`config.mk`:
```
export PLATFORM = asap7
export DESIGN_NAME = dma_copy_engine
export DESIGN_NICKNAME = d
export VERILOG_FILES = /design/src/rtl/dma_copy_engine.sv
export SDC_FILE = /design/constraint.sdc
export NUM_CORES = 1
export LEC_CHECK = 0
export BUFFER_PORTS_ARGS = -buffer_cell BUFx2_ASAP7_75t_R
export CAP_MARGIN = 20
export CORE_MARGIN = 2.5
export CORE_UTILIZATION = 37
export CORNER = BC
export CTS_CLUSTER_DIAMETER = 30
export DETAILED_ROUTE_END_ITERATION = 16
export GPL_ROUTABILITY_DRIVEN = 0
export MAX_ROUTING_LAYER = M5
export SLEW_MARGIN = 30
export SYNTH_ARGS = -nofsm -noshare
export SYNTH_HDL_FRONTEND = slang
export SYNTH_SLANG_ARGS = --single-unit
```
`constraint.sdc`:
```
# times in ps, capacitances in fF
create_clock -name clock -period 480 [get_ports clock]
set_input_delay 48 -clock clock [delete_from_list [all_inputs] [get_ports clock]]
set_output_delay 48 -clock clock [all_outputs]
set_load 2 [all_outputs]
```
`src/rtl/dma_copy_engine.sv`:
```
// ---------------------------------------------------------------------------
// dma_copy_engine
//
// Block-copy engine sitting directly in front of the data memory. While idle
// it passes CPU loads and stores straight through to the memory. Once started,
// it copies dma_len bytes from dma_src to dma_dst in ascending address order.
// Each byte takes two cycles: a read cycle followed by a write cycle. The CPU
// is stalled until the copy completes.
//
// Optional feature, selected by the macro DMA_FILL_MODE_EN:
//   Adds the inputs dma_fill and dma_fill_val. When dma_fill is high at start,
//   the read cycles are skipped and every write stores dma_fill_val, so N
//   bytes take N cycles. Without the macro these ports do not exist.
//
// Ports
//   clock, reset   : system clock; synchronous active-high reset
//   cpu_addr       : CPU address, forwarded to memory while idle
//   cpu_wdata      : CPU store data, forwarded while idle
//   cpu_memWrite   : CPU store enable, forwarded while idle, dropped while busy
//   cpu_rdata      : CPU load data, always equal to mem_data_out
//   cpu_stall      : high while the engine is busy
//   dma_start      : one-cycle start request, honoured only while idle
//   dma_src        : source base address
//   dma_dst        : destination base address
//   dma_len        : byte count (0 completes immediately)
//   dma_busy       : engine not idle
//   dma_done       : one-cycle completion pulse
//   mem_addr       : memory address
//   mem_data_in    : memory write data
//   mem_memWrite   : memory write enable
//   mem_data_out   : memory combinational read data
//   dma_fill       : (fill build only) fill instead of copy
//   dma_fill_val   : (fill build only) byte written by a fill
// ---------------------------------------------------------------------------
module dma_copy_engine #(
  parameter int AW = 8,
  parameter int DW = 8,
  parameter int LW = 8
) (
  input  logic          clock,
  input  logic          reset,
  input  logic [AW-1:0] cpu_addr,
  input  logic [DW-1:0] cpu_wdata,
  input  logic          cpu_memWrite,
  output logic [DW-1:0] cpu_rdata,
  output logic          cpu_stall,
  input  logic          dma_start,
  input  logic [AW-1:0] dma_src,
  input  logic [AW-1:0] dma_dst,
  input  logic [LW-1:0] dma_len,
`ifdef DMA_FILL_MODE_EN
  input  logic          dma_fill,
  input  logic [DW-1:0] dma_fill_val,
`endif
  output logic          dma_busy,
  output logic          dma_done,
  output logic [AW-1:0] mem_addr,
  output logic [DW-1:0] mem_data_in,
  output logic          mem_memWrite,
  input  logic [DW-1:0] mem_data_out
);

  typedef enum logic [1:0] {
    IDLE = 2'd0,
    RD   = 2'd1,
    WR   = 2'd2,
    DONE = 2'd3
  } state_t;

  state_t        state_q;
  logic [AW-1:0] srcPtr_q;
  logic [AW-1:0] dstPtr_q;
  logic [LW-1:0] remaining_q;
  logic [DW-1:0] hold_q;

  // startFill: the request being accepted is a fill.
  // fillMode:  the copy in progress is a fill (RD cycles are skipped).
  // In the copy-only build both are tied low and the fill paths vanish.
  logic startFill;
  logic fillMode;

`ifdef DMA_FILL_MODE_EN
  logic fill_q;

  assign startFill = dma_fill;
  assign fillMode  = fill_q;
`else
  assign startFill = 1'b0;
  assign fillMode  = 1'b0;
`endif

  // Main sequencer. A start is accepted only in IDLE; requests arriving in
  // any other state are ignored and their arguments are not latched. A fill
  // preloads hold_q with the fill byte, so the WR state needs no extra mux:
  // with RD skipped, hold_q simply keeps the fill value for the whole run.
  // The final WR is recognised by remaining_q == 1, before the decrement
  // lands, so DONE follows the last write directly.
  always_ff @(posedge clock) begin
    if (reset) begin
      state_q     <= IDLE;
      srcPtr_q    <= '0;
      dstPtr_q    <= '0;
      remaining_q <= '0;
      hold_q      <= '0;
`ifdef DMA_FILL_MODE_EN
      fill_q      <= 1'b0;
`endif
    end else begin
      case (state_q)
        IDLE: begin
          if (dma_start) begin
            srcPtr_q    <= dma_src;
            dstPtr_q    <= dma_dst;
            remaining_q <= dma_len;
`ifdef DMA_FILL_MODE_EN
            fill_q      <= dma_fill;
            if (dma_fill) begin
              hold_q <= dma_fill_val;
            end
`endif
            if (dma_len == '0) begin
              state_q <= DONE;
            end else if (startFill) begin
              state_q <= WR;
            end else begin
              state_q <= RD;
            end
          end
        end

        RD: begin
          hold_q  <= mem_data_out;
          state_q <= WR;
        end

        WR: begin
          srcPtr_q    <= srcPtr_q + AW'(1);
          dstPtr_q    <= dstPtr_q + AW'(1);
          remaining_q <= remaining_q - LW'(1);
          if (remaining_q == LW'(1)) begin
            state_q <= DONE;
          end else if (fillMode) begin
            state_q <= WR;
          end else begin
            state_q <= RD;
          end
        end

        DONE: begin
          state_q <= IDLE;
        end

        default: begin
          state_q <= IDLE;
        end
      endcase
    end
  end

  // Memory port steering. IDLE forwards the CPU untouched. While busy, the
  // CPU store enable is never forwarded; RD and DONE keep the memory
  // write-disabled, and WR stores the held byte at the destination pointer.
  always_comb begin
    mem_addr     = cpu_addr;
    mem_data_in  = cpu_wdata;
    mem_memWrite = 1'b0;
    case (state_q)
      IDLE: begin
        mem_memWrite = cpu_memWrite;
      end
      RD: begin
        mem_addr = srcPtr_q;
      end
      WR: begin
        mem_addr     = dstPtr_q;
        mem_data_in  = hold_q;
        mem_memWrite = 1'b1;
      end
      default: begin
        mem_memWrite = 1'b0;
      end
    endcase
  end

  // Status outputs are plain decodes of the state register, so they are
  // glitch-free and change only on the clock edge.
  assign dma_busy  = (state_q != IDLE);
  assign cpu_stall = dma_busy;
  assign dma_done  = (state_q == DONE);
  assign cpu_rdata = mem_data_out;

endmodule

```
==> results.py, run 1 <==
metrics = {
    "run_status": {
        "status": "completed",
    },
    "grt": {
        "grt_pass1_vias": 2721,
        "track_usage": 0.0669,
        "grt_pass1_wl_um": 1420,
        "grt_start_max_net_pins": 39,
        "grt_overflow": 0,
    },
    "clock_network": {
        "postCtsSetupBuffers": 0,
        "clk_pin_slew_worst_paths_ps": 23,
        "cts_resized": 0,
        "ctsHtreeMaxLevel": 2,
        "numClockSinks": 34,
        "clockBufferDepth": 2,
        "clk_latency_ps": 37,
        "cts_tree": "built",
        "root_buffer": "BUFx2",
        "cts_buffers": 5,
        "cts_hold_buf": 0,
    },
    "die": {
        "die_w_um": 14.6,
        "fp.dieH_um": 14.6,
        "rows": 34,
        "initial_core_util": 0.391,
        "io_pins": 80,
        "coreArea_um2": 87.7,
        "fp.dieArea_um2": 214,
    },
    "drt": {
        "postRouteAntennaNets": 0,
        "drtIter0Drc": 82,
        "drt-pass1-iter-count": 4,
        "drc": 0,
        "vias": 2814,
        "via_per_inst": 6.90,
        "wl_per_cell_um": 2.25,
        "drt_wl_total_um": 919,
    },
    "power_and_ir_drop": {
        "p_per_area_nw_per_um2": 7530,
        "p_leak_nw": 23.2,
        "peakVddDrop_mv": 1.94,
        "total_power_mw": 0.304,
    },
    "yosys": {
        "ys_types": 35,
        "synth_area_per_cell_um2": 0.122,
        "post_synth_instance_area_um2": 34.3,
        "ys_ff_latch": 34,
        "ys_seq_area_frac": 0.289,
        "syn_inst": 282,
        "yosysWarnings": 1,
        "synth_fp_nets": 334,
    },
    "worst_setup_path": {
        "cp.required_ps": 432,
        "path_buf_inv": 3,
        "path_cells": "BUFx3 -> NAND2x1 -> BUFx3 -> NOR2x1 -> AO21x1 -> BUFx2",
        "path_max_fanout": 27,
        "max_stage_delay_ps": 48,
        "arrival_ps": 241,
        "crit_family": "buffers and inverters",
        "cp-end-kind": "primary output",
        "worstSetupPathType": "reg2out",
        "crit_top_cell": "BUFx3",
        "critPathSlowestCell": "NAND2x1",
        "start_kind": "register",
    },
    "place": {
        "placedCellCount": 401,
        "place_hpwl_um": 705,
        "port_buffers": 79,
        "place_worst_setup_slack_ps": 237,
    },
    "layout": {
        "drive_gt1_frac": 0.465,
        "area_delta_synth_final_pct": 17.9,
        "diodes": 0,
        "nNetsFinal": 392,
        "stdcell_count": 408,
        "n_fill_cell": 499,
    },
    "timing": {
        "max_freq_ghz": 3.46,
        "rsz0062_at_grt": "no",
        "post-route-period-util": 0.602,
        "worstMarginPinSlew_ps": 136,
        "worst_clock_skew_ps": 2.58,
        "setup_violations": 0,
        "fin_tns_setup_ps": 0,
        "final-max-slew-violation-count": 0,
        "slew_headroom": 0.576,
        "hold_viol_final": 0,
        "setup_ws_ps": 191,
        "final.min_clock_period_ps": 289,
    },
    "hold_path": {
        "hp-class": "in2reg",
    },
    "job": {
        "cap_viol_max_count": 0,
    },
}
worst paths after layout:
kind	startpoint	to	slack, ps	cells after the start
worst max register to register	state_q[1]	srcPtr_q[4]	261	5
worst max-delay path	state_q[0]	mem_data_in[3]	191	6
worst min register to register	dstPtr_q[6]	dstPtr_q[6]	49	2
worst min-delay path	dma_src[6]	srcPtr_q[6]	24	3
sequential cells by signal, indices dropped and copies added (netlist names):
signal / count
state_q: 2
remaining_q: 8
srcPtr_q: 8
dstPtr_q: 8
hold_q: 8
metrics by stage:
step / hold slack, ps / cell area (µm²) / utilization
floorplan: 45.2 / 34.3 / -
global placement: 48.3 / 39.9 / 0.455
detailed placement: 49.1 / 39.9 / 0.455
CTS: 23.6 / 40.5 / 0.461
global route: 22.4 / 40.5 / 0.461
finish: 24.3 / 40.5 / 0.461
Yosys cell counts:
| cell | n | area [µm²] |
|---|---|---|
| AOI22x1 | 2 | 0.292 |
| OA21x2 | 15 | 1.53 |
| AO221x1 | 1 | 0.146 |
| XNOR2x2 | 1 | 0.160 |
| BUFx6f | 1 | 0.146 |
| NOR3x1 | 1 | 0.160 |
| OR4x2 | 1 | 0.117 |
| OA31x2 | 1 | 0.219 |
| OA22x2 | 2 | 0.292 |
| AND4x2 | 1 | 0.117 |
| AO32x1 | 2 | 0.233 |
| OAI21x1 | 4 | 0.467 |
| AOI21x1 | 1 | 0.117 |
| BUFx2 | 27 | 1.97 |
| AO22x1 | 1 | 0.131 |
| NOR2x1 | 18 | 1.57 |
| DFFHQNx1 | 34 | 9.91 |
| OR5x1 | 2 | 0.233 |
| OA211x2 | 37 | 4.32 |
| OAI22x1 | 5 | 0.729 |
| AO21x1 | 18 | 1.57 |
| OR2x2 | 4 | 0.350 |
| INVx2 | 2 | 0.117 |
| OR4x1 | 4 | 0.408 |
| AND3x1 | 16 | 1.40 |
| INVx1 | 12 | 0.525 |
| AND5x1 | 1 | 0.117 |
| BUFx3 | 4 | 0.350 |
| AOI211x1 | 7 | 1.22 |
| AND4x1 | 5 | 0.510 |
| NAND3x1 | 4 | 0.642 |
| OR3x4 | 1 | 0.131 |
| AND2x2 | 3 | 0.262 |
| OR3x1 | 12 | 1.05 |
| NAND2x1 | 32 | 2.80 |
area by class of cell:
cell class / instances / area, µm² / share of cell area
inverters: 14 / 0.642 / 0.0159
multi-input cells: 202 / 21.3 / 0.526
flip-flops and latches: 34 / 9.91 / 0.245
repair buffers: 83 / 6.11 / 0.151
clock buffers: 7 / 0.510 / 0.0126
well taps: 68 / 1.98 / 0.0490
power breakdown:
part / leakage, nW / internal, mW / switching [mW]
clock: 0.304 / 0.0194 / 0.0350
combinational: 17.4 / 0.0583 / 0.0562
sequential: 5.50 / 0.122 / 0.0131
total: 23.2 / 0.200 / 0.104
kinds of logic (layout without fill, tap and decap cells):
group                  count (synthesis)  in the layout  synth area share
flip-flops                            34             34             0.289
buffers and inverters                 46            104            0.0905
XOR/XNOR                               1              1           0.00467
AND/OR/NAND/NOR                      105            105             0.288
AO/OA/AOI/OAI                         96             96             0.328
per-layer routing:
metal / up-vias / wire, µm / global-route usage
M6: 0 / 0 / -
M3: 167 / 375 / 0.0890
M7: - / 0 / -
M5: 0 / 53 / 0.0188
M2: 1475 / 333 / 0.103
M4: 36 / 156 / 0.0445
M1: 1136 / - / -
cell usage in the layout, fill, tap and decap left out, types with 2 or more instances in the layout:
master	instances
AND2x2	3
AND3x1	16
AND4x1	5
AO21x1	18
AO32x1	2
AOI211x1	7
AOI22x1	2
BUFx2	86
BUFx3	4
DFFHQNx1	34
INVx1	12
INVx2	2
NAND2x1	32
NAND3x1	4
NOR2x1	18
OA211x2	37
OA21x2	15
OA22x2	2
OAI21x1	4
OAI22x1	5
OR2x2	4
OR3x1	12
OR4x1	4
OR5x1	2
worst min-delay path, stage by stage:
cell,delay (ps)
BUFx2,11
OAI21x1,9
AOI22x1,7
(Power assumes the default switching activity.)
==> run 2: changes to the inputs <==
==> constraint.sdc (replaced) <==
# times in ps, capacitances in fF
create_clock -name clock -period 300 [get_ports clock]
set_input_delay 30 -clock clock [delete_from_list [all_inputs] [get_ports clock]]
set_output_delay 30 -clock clock [all_outputs]
set_load 2 [all_outputs]
==> run 2 against run 1 <==
Net effect: non-clock buffer count stayed put; sequential cell count stayed put; clock power grew to 3.0 times the previous value; die area stayed put; register-to-register slack worse by 180 ps; worst hold slack worse by 19 ps; critical path depth is 1 lower; final cell count is 0.25% higher; sequential power is 61% higher; clock skew is 0.92 ps higher; sequential share of layout area is 0.42 points lower; largest power group unchanged.
==> results.py, run 2 (synthesis results as in run 1) <==
metrics = {
    "timing": {
        "final.min_clock_period_ps": 268,
        "rsz0062_at_grt": "no",
        "max_freq_ghz": 3.73,
        "setup_ws_ps": 32.2,
        "setup_violations": 0,
        "final-max-slew-violation-count": 0,
        "hold_viol_final": 0,
        "fin_tns_setup_ps": 0,
        "post-route-period-util": 0.893,
        "worst_clock_skew_ps": 3.50,
        "worstMarginPinSlew_ps": 137,
        "slew_headroom": 0.572,
    },
    "die": {
        "rows": 34,
        "fp.dieH_um": 14.6,
        "coreArea_um2": 87.7,
        "fp.dieArea_um2": 214,
        "die_w_um": 14.6,
        "io_pins": 80,
        "initial_core_util": 0.391,
    },
    "clock_network": {
        "cts_buffers": 5,
        "postCtsSetupBuffers": 0,
        "cts_tree": "built",
        "clockBufferDepth": 2,
        "cts_hold_buf": 0,
        "cts_resized": 0,
        "clk_latency_ps": 39,
        "numClockSinks": 34,
        "root_buffer": "BUFx2",
        "clk_pin_slew_worst_paths_ps": 27,
        "ctsHtreeMaxLevel": 2,
    },
    "power_and_ir_drop": {
        "clockPowerShare": 0.286,
        "power_switching_mw": 0.175,
        "pwr-share-comb": 0.324,
        "p_sw_frac": 0.311,
        "p_per_area_nw_per_um2": 13600,
        "intPower_mw": 0.387,
        "p_leak_nw": 24.0,
        "seq_power_share": 0.390,
        "total_power_mw": 0.561,
        "peakVddDrop_mv": 3.89,
    },
    "layout": {
        "diodes": 0,
        "layout.cells.most_common": "BUFx2",
        "layout_common_cells": "84 x BUFx2, 37 x OA211x2, 34 x DFFHQNx1",
        "n_fill_cell": 490,
        "drive_gt1_frac": 0.466,
        "area_delta_synth_final_pct": 19.9,
        "nNetsFinal": 392,
    },
    "worst_setup_path": {
        "start_kind": "register",
        "cp.required_ps": 270,
        "worstSetupPathType": "reg2out",
        "cp-end-kind": "primary output",
        "path_max_fanout": 24,
        "arrival_ps": 238,
    },
    "grt": {
        "use_m2": 0.106,
        "grt-busiest-layer": "M2",
        "grtUsagem3": 0.0831,
        "grt_pass1_wl_um": 1380,
        "grt_pass1_vias": 2644,
        "track_usage": 0.0649,
        "grt_overflow": 0,
        "use_m4": 0.0393,
        "grt_start_max_net_pins": 39,
    },
    "drt": {
        "postRouteAntennaNets": 0,
        "wl_per_cell_um": 2.23,
        "m4WireLength_um": 135,
        "m3_length_um": 354,
        "drt_wl_total_um": 911,
        "drt-pass1-iter-count": 4,
        "wl_m2_um": 366,
        "drtIter0Drc": 59,
        "vias": 2835,
        "via_per_inst": 6.93,
        "drc": 0,
    },
    "hold_path": {
        "hp-class": "in2reg",
    },
    "place": {
        "port_buffers": 79,
        "place_worst_setup_slack_ps": 73.3,
        "place_hpwl_um": 692,
    },
    "run_status": {
        "status": "completed",
    },
    "job": {
        "cap_viol_max_count": 0,
    },
}
run 2: cell count changes in the layout (fill, tap and decap cells not counted), sizes merged:
cell / change
BUF: +1
run 2: area by class of cell:
class / instances / area, µm² / share of cell area
timing repair buffer: 83 / 6.17 / 0.150
clock buffer: 8 / 1.15 / 0.0280
sequential: 34 / 9.91 / 0.241
inverter: 14 / 0.642 / 0.0156
multi-input combinational: 202 / 21.3 / 0.518
tap: 68 / 1.98 / 0.0482
run 2: metal layers:
layer / part of all wire / vias up
M5: 0.058 / 0
M6: 0 / 0
M7: 0 / -
M3: 0.39 / 163
M1: - / 1137
M2: 0.40 / 1493
M4: 0.15 / 42
run 2: critical path, stage by stage, from the launching register on:
cell and delay [ps]:
DFFHQNx1 75, NAND2x1 45, BUFx6f 28, NOR2x1 11, AO21x1 16, BUFx2 16
run 2: worst paths after layout:
path / from / endpoint / slack, ps / cells past startpoint
max: state_q[0] / mem_data_in[6] / 32 / 5
min: dma_src[6] / srcPtr_q[6] / 5 / 3
max reg2reg: state_q[0] / srcPtr_q[5] / 79 / 4
min reg2reg: dstPtr_q[6] / dstPtr_q[6] / 49 / 2
run 2: power groups by stage:
stage	logic, mW	clock network, mW	registers [mW]
2_1_floorplan	0.149	0	0.218
3_3_place_gp	0.182	0	0.225
3_5_place_dp	0.183	0	0.225
4_1_cts	0.183	0.162	0.219
5_1_grt	0.192	0.167	0.221
6_report	0.182	0.161	0.219
run 2: metrics by stage:
step	hold slack [ps]	instance area, µm²	util	instances
global route	3.73	41.2	0.469	409
CTS	4.79	41.2	0.469	409
floorplan	35.4	34.3	-	282
detailed placement	48.8	40.0	0.456	401
global placement	48.6	40.0	0.456	401
finish	5.20	41.2	0.469	409
